===== src/rtl/counters_pkg.sv =====
// Shared types and limits for the counters block: terminal-count policy
// encoding and the supported counter width range.
package counters_pkg;

  typedef enum logic [1:0] {
    CNT_WRAP   = 2'd0,
    CNT_SAT    = 2'd1,
    CNT_RELOAD = 2'd2
  } cnt_mode_t;

  localparam int CNT_WIDTH_MIN = 2;
  localparam int CNT_WIDTH_MAX = 32;

endpackage


===== src/rtl/addsub_n.sv =====
// Ripple add/subtract of the constant 1 gated by a carry-in. Up counts use
// the carry chain, down counts the borrow chain; co_o is the chain output.
module addsub_n #(
  parameter int WIDTH = 16
) (
  input  logic [WIDTH-1:0] a_i,
  input  logic             dn_i,
  input  logic             ci_i,
  output logic [WIDTH-1:0] sum_o,
  output logic             co_o
);

  logic [WIDTH:0]   carry;
  logic [WIDTH-1:0] propN;
  logic [WIDTH-1:0] carryN;

  assign carry[0] = ci_i;

  // Each cell propagates when its bit is 1 going up or 0 going down, so the
  // chain reaches the top only at all-ones (up) or zero (down).
  for (genvar i = 0; i < WIDTH; i++) begin : g_cell
    assign propN[i]     = ~(a_i[i] ^ dn_i);
    assign carryN[i]    = ~carry[i];
    assign carry[i + 1] = ~(propN[i] | carryN[i]);
    assign sum_o[i]     = a_i[i] ^ carry[i];
  end

  assign co_o = carry[WIDTH];

endmodule


===== src/rtl/cascade_counter_n.sv =====
// Loadable, cascadable up/down counter with a reload register and a
// selectable terminal-count policy (wrap, saturate or auto-reload).
module cascade_counter_n
  import counters_pkg::*;
#(
  parameter int               WIDTH      = 16,
  parameter cnt_mode_t        MODE       = CNT_WRAP,
  parameter logic [WIDTH-1:0] RST_RELOAD = '0
) (
  input  logic             clk_i,
  input  logic             reset_i,
  input  logic             ld_i,
  input  logic             rld_wr_i,
  input  logic [WIDTH-1:0] din_i,
  input  logic             en_i,
  input  logic             cin_i,
  input  logic             dn_i,
  output logic [WIDTH-1:0] q_o,
  output logic             cout_o,
  output logic             tc_o,
  output logic [WIDTH-1:0] rld_q_o
);

  if (WIDTH < CNT_WIDTH_MIN || WIDTH > CNT_WIDTH_MAX) begin : g_bad_width
    $error("cascade_counter_n: WIDTH out of supported range");
  end

  logic [WIDTH-1:0] count_q, count_d;
  logic [WIDTH-1:0] reload_q, reload_d;
  logic             tc_q, tc_d;
  logic [WIDTH-1:0] stepSum;
  logic             term;
  logic             step;

  // The chain always runs with carry-in 1 so its carry out doubles as the
  // terminal detector regardless of whether a step actually happens.
  addsub_n #(
    .WIDTH(WIDTH)
  ) u_addsub (
    .a_i  (count_q),
    .dn_i (dn_i),
    .ci_i (1'b1),
    .sum_o(stepSum),
    .co_o (term)
  );

  assign step = en_i & cin_i & ~ld_i;

  always_comb begin
    count_d  = count_q;
    reload_d = reload_q;
    tc_d     = 1'b0;

    if (ld_i) begin
      count_d = din_i;
    end else if (step) begin
      tc_d = term;
      if (!term) begin
        count_d = stepSum;
      end else begin
        // Wrap mode takes the chain result, which is already 0 / all-ones.
        case (MODE)
          CNT_WRAP:   count_d = stepSum;
          CNT_SAT:    count_d = count_q;
          CNT_RELOAD: count_d = reload_q;
          default:    count_d = stepSum;
        endcase
      end
    end

    if (rld_wr_i) begin
      reload_d = din_i;
    end
  end

  always_ff @(posedge clk_i) begin
    if (reset_i) begin
      count_q  <= '0;
      reload_q <= RST_RELOAD;
      tc_q     <= 1'b0;
    end else begin
      count_q  <= count_d;
      reload_q <= reload_d;
      tc_q     <= tc_d;
    end
  end

  assign q_o     = count_q;
  assign rld_q_o = reload_q;
  assign tc_o    = tc_q;
  assign cout_o  = step & term & ~reset_i;

endmodule


===== config.mk =====
export PLATFORM = ihp-sg13g2
export DESIGN_NAME = cascade_counter_n
export DESIGN_NICKNAME = d
export VERILOG_FILES = /design/src/rtl/counters_pkg.sv /design/src/rtl/addsub_n.sv /design/src/rtl/cascade_counter_n.sv
export SDC_FILE = /design/constraint.sdc
export NUM_CORES = 1
export LEC_CHECK = 0
export BUFFER_PORTS_ARGS = -buffer_cell sg13g2_buf_2
export CAP_MARGIN = 20
export CORE_MARGIN = 35
export CORE_UTILIZATION = 35
export CTS_CLUSTER_DIAMETER = 30
export DETAILED_ROUTE_END_ITERATION = 10
export GPL_ROUTABILITY_DRIVEN = 0
export PLACE_DENSITY_LB_ADDON = 0.2
export SLEW_MARGIN = 10
export SYNTH_ARGS = -nofsm -noshare
export SYNTH_HDL_FRONTEND = slang
export SYNTH_SLANG_ARGS = --single-unit

===== constraint.sdc =====
create_clock -name clk_i -period 1.2 [get_ports clk_i]
set_input_delay 0.18 -clock clk_i [delete_from_list [all_inputs] [get_ports clk_i]]
set_output_delay 0.18 -clock clk_i [all_outputs]
set_load 0.005 [all_outputs]

==> flow_summary.yaml, run 1 <==
run_status:
  outcome: "finished with violations"
  violated_checks: "negative setup slack"
worst_setup_path:
  cell_by_cell_listing_of_the_critical_path: "nor2b_2, nand4_1, a22oi_1, nand2_2, nor4_2, buf_2"
  path_class: "register to primary output"
  worstSetupEndpointType: "primary output"
  critical_path.max_fanout: 3
  crit_slowest_cell: "sg13g2_dfrbpq_2"
  crit_required_ps: 1020
  setup.worst_path.start_class: "register"
  crit_buf_inv: 1
  crit_path_max_incr_delay_ps: 200
  timing.critical_path.arrival_ps: 1150
  critical-path-top-delay-family: "simple AND/OR/NAND/NOR gates"
clock_network:
  postCtsHoldBufs: 0
  cts_buffers: 9
  ctsRootBufferMaster: "sg13g2_buf_4"
  clkLatencyLatePin_ps: 220
  clock-sinks: 33
  cts_max_level: 3
  clkTransAtPathRegs_ps: 40
  longest_clk_path_bufs: 2
  cts_tree: "done"
detailed_routing:
  detail_route.drc_violations: 0
  metal2_routed_wirelength_after_detailed_routing_um: 4490
  drt_first_pass_iters: 4
  dr.first_iter.drc_count: 70
  routed_length_per_placed_instance_um: 24.1
  vias_per_cell: 5.19
  detailroute.via_count: 1853
  dr_wl_metal3_um: 3990
  drtAntennaViolNets: 0
  wl_metal4_um: 131
  routed_wire_length_um: 8610
layout:
  antenna_cells_inserted: 0
  layout-drive-gt1-share: 0.224
  synth_to_layout_area_growth_pct: 33.1
  postLayoutCoreUtil: 0.491
  num-nets-final: 375
  post-route-cell-area_sq_um: 4610
run:
  drv_cap: 0
place:
  dpl_cell_area_sq_um: 4350
  io_buffer_count: 56
  detailedPlacementHpwl_um: 7090
synthesis:
  ys.warnings.count: 1
  syn_inst: 218
  yosys-top-cells-area: "sg13g2_dfrbpq_1 47%, sg13g2_a21oi_1 8.9%, sg13g2_xnor2_1 6.7%"
  yosys.area.top_type_share: 0.466
  average_footprint_of_a_synthesized_cell_sq_um: 15.9
  synth_top_area_cell: "sg13g2_dfrbpq_1"
  flop_and_latch_count_out_of_synthesis: 33
  synth_flop_type: "sg13g2_dfrbpq_1"
  synth-seq-area-share: 0.466
  synth_cell_types: 31
  synth_area_sq_um: 3470
grt:
  grt_overflow_total: 0
  grt_pass1_wl_um: 13000
  grt_antenna_before_repair: 0
  track_usage: 0.0415
  first_global_vias: 1984
  grt_start_max_net_pins: 9
timing:
  max_slew.worst_pin.slew_ps: 174
  achievable-frequency_mhz: 752
  skew_ps: 2.69
  timing.final.max_slew_violations: 0
  max-slew-margin-rel: 0.931
  report.final.setup_viol: 2
  postLayoutSetupSlackWorst_ps: -130
  layout_min_cycle_time_ps: 1330
  fanout_violations: 0
  final-hold-violation-count: 0
  fin_crit_sh: 1.11
  unrepaired_setup_endpoints_after_global_routing: "true"
  finalSetupTns_ps: -220
  whs_ps: 113
pwr:
  share_clk_of_total_power: 0.235
  powerDensity_nw_per_um2: 538
  cell_internal_pwr_uw: 2000
  switching_share: 0.194
  seq_power_share: 0.641
  total_leakage_power_uw: 0.312
  max-vdd-ir-drop_mv: 5.73
  netSwitchingPower_uw: 482
  power_frac_comb: 0.124
die:
  die_y_um: 170
  start_util: 0.369
  row_count: 25
  n_tap_cell: 0
  floorplan.die.width_um: 170
  core_area_sq_um: 9390
  fp.dieArea_sq_um: 28700
  io_pins: 57
hold_path:
  timing.hold.worst.class: "input port to register"
==> per-layer routing <==
| metal | GRT usage | vias up | part of all wire |
|---|---|---|---|
| Metal2 | 0.0999 | 806 | 0.52 |
| Metal3 | 0.0690 | 32 | 0.46 |
| Metal1 | - | 1015 | - |
| Metal5 | 0 | - | 0 |
| Metal4 | 0 | 0 | 0.015 |
==> cell usage in the layout, fill, tap and decap left out, types with 4 or more instances in the layout <==
cell             netlist  final
sg13g2_a21oi_1        34     34
sg13g2_a221oi_1        4      4
sg13g2_a22oi_1         5      5
sg13g2_and2_1          4      4
sg13g2_buf_1           9     47
sg13g2_buf_2           2     59
sg13g2_buf_4           2      9
sg13g2_dfrbpq_1       33     29
sg13g2_dfrbpq_2        0      4
sg13g2_inv_1           4     11
sg13g2_nand2_1        26     26
sg13g2_nand2b_1       18     18
sg13g2_nor2_1         11     11
sg13g2_nor2b_1         4      4
sg13g2_nor3_1          4      4
sg13g2_nor4_2          2      4
sg13g2_o21ai_1        10     10
sg13g2_or2_1           4      4
sg13g2_tiehi           1     33
sg13g2_xnor2_1        16     16
==> synth_stat cells, types with 5 or more instances <==
cell type,n
sg13g2_a21oi_1,34
sg13g2_a22oi_1,5
sg13g2_buf_1,9
sg13g2_dfrbpq_1,33
sg13g2_nand2_1,26
sg13g2_nand2b_1,18
sg13g2_nor2_1,11
sg13g2_o21ai_1,10
sg13g2_xnor2_1,16
==> registers in the layout (all words and copies together), names as in the netlist <==
signal   flops
rld_q_o     16
tc_o         1
q_o         16
==> per-stage QoR <==
| step | setup WS (ps) | instances | power (uW) |
|---|---|---|---|
| 2_1_floorplan | 32.1 | 250 | 1770 |
| 3_3_place_gp | -62.1 | 332 | 1910 |
| 3_5_place_dp | -93.7 | 332 | 1910 |
| 4_1_cts | -155 | 358 | 2500 |
| 5_1_grt | -233 | 357 | 2590 |
| 6_report | -130 | 357 | 2480 |
==> power by group through the flow <==
stage	sequential, uW	clock (uW)	combinational (uW)
2_1_floorplan	1610	0	165
3_3_place_gp	1600	0	306
3_5_place_dp	1610	0	308
4_1_cts	1590	600	313
5_1_grt	1590	649	348
6_report	1590	583	308
==> final timing paths <==
path	start	to	slack, ps	cells after the start
max	q_o[1]$_SDFFE_PP0P_	cout_o	-130	6
min	reset_i	tc_o$_SDFF_PP0_	110	2
max reg2reg	q_o[1]$_SDFFE_PP0P_	tc_o$_SDFF_PP0_	-90	10
min reg2reg	rld_q_o[12]$_SDFFE_PP0P_	rld_q_o[12]$_SDFFE_PP0P_	310	2
==> cell type report <==
class / instances / area, sq um
Inverter: 4 / 21.8
Tie cell: 33 / 240
Fill cell: 596 / 4780
Sequential cell: 33 / 1620
Clock inverter: 7 / 38.1
Clock buffer: 9 / 131
Timing Repair Buffer: 106 / 876
Multi-Input combinational cell: 165 / 1680
==> worst reg2reg max path: stages (launching register included) <==
cell and delay, ps:
sg13g2_dfrbpq_2 200, sg13g2_nor2b_2 120, sg13g2_nand4_1 120, sg13g2_a22oi_1 170, sg13g2_nand2_2 90, sg13g2_buf_1 80
sg13g2_buf_1 60, sg13g2_buf_1 60, sg13g2_buf_1 60, sg13g2_buf_1 70, sg13g2_nor4_2 130
==> repair_timing <==
action                     CTS  global route
resized for setup            5             3
hold endpoints to repair     0             0
setup endpoints to repair    3             8
pin swaps                    6             5
setup buffers               10             2
==> cell families after synthesis <==
group	Yosys count	share of synthesized area
xor gates and xnor gates	17	0.0712
AOI/OAI and AO/OA	55	0.155
other	1	0.00209
and+or+nand+nor	90	0.238
muxes	3	0.0157
buffers and inverters	19	0.0523
DFF	33	0.466
No activity file was read; power rests on OpenSTA's default activity.
==> run 2: changes to the inputs <==
- CORE_UTILIZATION: 35 -> 27
==> run 2 against run 1 <==
Compared with the run above: the flow still finishes with violations (negative setup slack); sequential power hardly changed; hold slack better by 1.5 ps; combinational power increased by 4%; clock power about the same; critical path depth unchanged; register-to-register slack gained 70 ps; worst setup slack got worse by 48 ps; sequential share of layout area down 0.56 points; sequential cell count did not move; global-route usage shrank 0.59 points; critical endpoint unchanged; highest routed layer unchanged.
==> flow_summary.yaml, run 2 (synthesis gave the netlist of run 1 again) <==
worst_setup_path:
  setup.worst_path.start_class: "register"
  crit_buf_inv: 1
  critical-path-top-delay-family: "simple AND/OR/NAND/NOR gates"
  crit_required_ps: 1020
  crit_slowest_cell: "sg13g2_dfrbpq_2"
  path_class: "register to primary output"
  worstSetupEndpointType: "primary output"
  timing.critical_path.arrival_ps: 1200
  cell_by_cell_listing_of_the_critical_path: "nor2b_2, nand4_1, a22oi_1, nand2_2, nor4_2, buf_2"
  crit_path_max_incr_delay_ps: 200
  critical_path.max_fanout: 3
  rrSetupSlack_ps: -20
timing:
  max_slew.worst_pin.slew_ps: 220
  report.final.setup_viol: 4
  timing.final.max_slew_violations: 0
  max-slew-margin-rel: 0.912
  final-hold-violation-count: 0
  achievable-frequency_mhz: 725
  fin_crit_sh: 1.15
  skew_ps: 6.42
  fanout_violations: 0
  whs_ps: 115
  unrepaired_setup_endpoints_after_global_routing: "true"
  postLayoutSetupSlackWorst_ps: -178
  layout_min_cycle_time_ps: 1380
detailed_routing:
  wl_metal4_um: 18
  vias_per_cell: 5.05
  dr.first_iter.drc_count: 66
  detail_route.drc_violations: 0
  routed_length_per_placed_instance_um: 25.0
  dr_wl_metal3_um: 3900
  drtAntennaViolNets: 0
  metal2_routed_wirelength_after_detailed_routing_um: 4950
  drt_first_pass_iters: 4
  detailroute.via_count: 1794
  routed_wire_length_um: 8870
pwr:
  max-vdd-ir-drop_mv: 5.34
  total_leakage_power_uw: 0.503
  p_total_uw: 2500
  powerDensity_nw_per_um2: 533
layout:
  layout.cells.most_common: "sg13g2_buf_2"
  post-route-cell-area_sq_um: 4680
  layout-drive-gt1-share: 0.248
  synth_to_layout_area_growth_pct: 35.1
  num-nets-final: 373
  postLayoutCoreUtil: 0.377
  layout.cells.most_common_list: "60 x sg13g2_buf_2, 40 x sg13g2_buf_1, 33 x sg13g2_tiehi"
  antenna_cells_inserted: 0
clock_network:
  ctsRootBufferMaster: "sg13g2_buf_4"
  clkLatencyLatePin_ps: 230
  clock-sinks: 33
  postCtsHoldBufs: 0
  cts_tree: "done"
  cts_buffers: 9
  longest_clk_path_bufs: 2
  clkTransAtPathRegs_ps: 50
  cts_max_level: 3
grt:
  grt_overflow_total: 0
  grt_antenna_before_repair: 0
  first_global_vias: 1965
  grt_start_max_net_pins: 9
  grt_pass1_wl_um: 13000
  track_usage: 0.0356
die:
  floorplan.die.width_um: 183
  io_pins: 57
  core_area_sq_um: 12400
  start_util: 0.279
  fp.dieArea_sq_um: 33600
  n_tap_cell: 0
  row_count: 29
  die_y_um: 183
place:
  dpl_cell_area_sq_um: 4390
  detailedPlacementHpwl_um: 7300
  io_buffer_count: 56
hold_path:
  timing.hold.worst.class: "input port to register"
run:
  drv_cap: 0
run_status:
  outcome: "finished with violations"
  violated_checks: "negative setup slack"
## run 2: report_power, final
group | internal (uW) | total (uW) | switching, uW
Clock | 292 | 586 | 293
Sequential | 1560 | 1590 | 31.7
Combinational | 157 | 320 | 163
Total | 2010 | 2500 | 488
## run 2: metrics by stage
step                      setup slack [ps]  TNS [ps]  cells
after floorplan                       32.1         0    250
final                                 -178      -227    355
after detailed placement             -79.4      -422    333
after global routing                  -296     -1030    355
after CTS                             -167      -170    352
after global placement               -49.3      -175    333
## run 2: repair_timing
action / in CTS / in global routing
pin swaps: 8 / 12
endpoints found under the setup margin: 4 / 11
setup buffers: 4 / 19
gates resized for setup: 9 / 8
## run 2: metal layers
metal	global-route usage	part of all wire
Metal2	0.0869	0.56
Metal3	0.0583	0.44
Metal4	0	0.0020
Metal5	0	0
## run 2: cell type report
type                            count  area (sq um)
Sequential cell                    33          1620
Multi-Input combinational cell    165          1700
Inverter                            4          21.8
Clock inverter                      7          38.1
Tie cell                           33           240
Clock buffer                        9           131
Fill cell                         816          7730
Timing Repair Buffer              104           929
## run 2: worst paths after layout
path	startpoint	cells past startpoint	to
max	q_o[1]$_SDFFE_PP0P_	6	cout_o
min	reset_i	2	tc_o$_SDFF_PP0_
min reg2reg	rld_q_o[9]$_SDFFE_PP0P_	2	rld_q_o[9]$_SDFFE_PP0P_
max reg2reg	q_o[1]$_SDFFE_PP0P_	8	q_o[14]$_SDFFE_PP0P_
==> run 3: changes to the inputs <==
- RECOVER_POWER: not set -> 50
==> run 3 against run 2 <==
Compared with the run above: highest routed layer unchanged; non-clock buffer count did not move; wire length barely moved; clock power barely moved; via count increased by 0.22%; the flow still finishes with violations (negative setup slack); sequential power is essentially flat; cell area decreased by 0.54%; sequential share of layout area up 0.19 points; fmax fell by 0.57%; critical path depth is the same.
==> flow_summary.yaml, run 3 (synthesis gave the netlist of run 1 again) <==
timing:
  fanout_violations: 0
  max-slew-margin-rel: 0.911
  finalSetupTns_ps: -260
  report.final.setup_viol: 4
  final-hold-violation-count: 0
  unrepaired_setup_endpoints_after_global_routing: "true"
  achievable-frequency_mhz: 721
  timing.final.max_slew_violations: 0
  postLayoutSetupSlackWorst_ps: -186
  max_slew.worst_pin.slew_ps: 224
  skew_ps: 6.50
  fin_crit_sh: 1.16
  whs_ps: 132
  layout_min_cycle_time_ps: 1390
worst_setup_path:
  worstSetupEndpointType: "primary output"
  critical-path-top-delay-family: "simple AND/OR/NAND/NOR gates"
  crit_buf_inv: 1
  path_class: "register to primary output"
  worstReg2RegEnd: "q_o[14]$_SDFFE_PP0P_"
  crit_path_max_incr_delay_ps: 200
  r2r-start: "q_o[1]$_SDFFE_PP0P_"
  crit_slowest_cell: "sg13g2_dfrbpq_2"
  critical_path.max_fanout: 3
  crit_required_ps: 1020
  reg2reg_depth: 8
  rrSetupSlack_ps: -30
  timing.critical_path.arrival_ps: 1210
  cell_by_cell_listing_of_the_critical_path: "nor2b_2, nand4_1, a22oi_1, nand2_2, nor4_2, buf_2"
  setup.worst_path.start_class: "register"
clock_network:
  cts_tree: "done"
  ctsRootBufferMaster: "sg13g2_buf_4"
  cts_max_level: 3
  clkTransAtPathRegs_ps: 50
  cts_buffers: 9
  clock-sinks: 33
  longest_clk_path_bufs: 2
  postCtsHoldBufs: 0
  clkLatencyLatePin_ps: 230
hold_path:
  hold_path_depth: 3
  timing.hold.worst.class: "input port to register"
  timing.hold.worst_endpoint: "q_o[3]$_SDFFE_PP0P_"
  hold_start: "din_i[3]"
grt:
  first_global_vias: 1965
  track_usage: 0.0356
  grt_overflow_total: 0
  grt_pass1_wl_um: 13000
  grt_antenna_before_repair: 0
  grt_start_max_net_pins: 9
layout:
  postLayoutCoreUtil: 0.375
  post-route-cell-area_sq_um: 4660
  fill_cells: 826
  layout-drive-gt1-share: 0.208
  antenna_cells_inserted: 0
  register_area_sq_um: 1620
  synth_to_layout_area_growth_pct: 34.3
  multi_input_area_sq_um: 1700
  layout.cells.most_common_list: "54 x sg13g2_buf_1, 46 x sg13g2_buf_2, 33 x sg13g2_tiehi"
  num-nets-final: 373
  layout.cells.most_common: "sg13g2_buf_1"
detailed_routing:
  dr.first_iter.drc_count: 65
  drt_first_pass_iters: 4
  routed_wire_length_um: 8870
  dr_wl_metal3_um: 3900
  routed_length_per_placed_instance_um: 25.0
  detailroute.via_count: 1798
  drtAntennaViolNets: 0
  detail_route.drc_violations: 0
  wl_metal4_um: 18
  vias_per_cell: 5.06
  metal2_routed_wirelength_after_detailed_routing_um: 4950
  topRoutingLayerUsed: "Metal4"
die:
  core_area_sq_um: 12400
  io_pins: 57
  die_y_um: 183
  start_util: 0.279
  n_tap_cell: 0
  floorplan.die.width_um: 183
  fp.dieArea_sq_um: 33600
  row_count: 29
place:
  dpl_cell_area_sq_um: 4390
  detailedPlacementHpwl_um: 7300
  io_buffer_count: 56
run:
  drv_cap: 0
run_status:
  violated_checks: "negative setup slack"
  outcome: "finished with violations"
pwr:
  powerDensity_nw_per_um2: 535
  p_total_uw: 2490
  max-vdd-ir-drop_mv: 5.17
  total_leakage_power_uw: 0.502
==> run 3: metal layers <==
layer | track usage | up-vias
Metal1 | - | 1006
Metal2 | 0.0869 | 782
Metal3 | 0.0583 | 10
Metal4 | 0 | 0
Metal5 | 0 | -
==> run 3: area by class of cell <==
class,count,share of cell area
clock buffer,9,0.0280
clock inverter,7,0.00818
inverter,4,0.00467
multi-input combinational,165,0.365
sequential,33,0.348
tie,33,0.0514
timing repair buffer,104,0.194
==> run 3: worst max-delay path by stage <==
stage	from	endpoint	slack, ps	depth (start not counted)
2_1_floorplan	q_o[0]$_SDFFE_PP0P_	cout_o	30	7
3_3_place_gp	dn_i	cout_o	-50	8
3_5_place_dp	dn_i	cout_o	-80	8
4_1_cts	q_o[2]$_SDFFE_PP0P_	cout_o	-170	6
5_1_grt	q_o[1]$_SDFFE_PP0P_	cout_o	-300	6
6_report	q_o[1]$_SDFFE_PP0P_	cout_o	-190	6
==> run 3: what timing repair did <==
action                     4_1_cts  5_1_grt
setup endpoints to repair        4       11
resized for setup                9        8
setup buffers                    4       19
pin swaps                        8       12
==> run 3: tightest hold or removal path, stage by stage <==
cell,delay [ps]
sg13g2_buf_2,60
sg13g2_nand2_1,30
sg13g2_a21oi_1,50
==> run 3: report_power, final <==
part / switching, uW / total [uW] / internal, uW
sequential: 31.6 / 1590 / 1560
combinational: 163 / 315 / 153
clock: 292 / 585 / 292
total: 487 / 2490 / 2000
==> run 3: metrics by stage <==
step           std cells  worst slack, ps
6_report             355             -186
5_1_grt              355             -296
4_1_cts              352             -167
3_5_place_dp         333            -79.4
3_3_place_gp         333            -49.3
2_1_floorplan        250             32.1
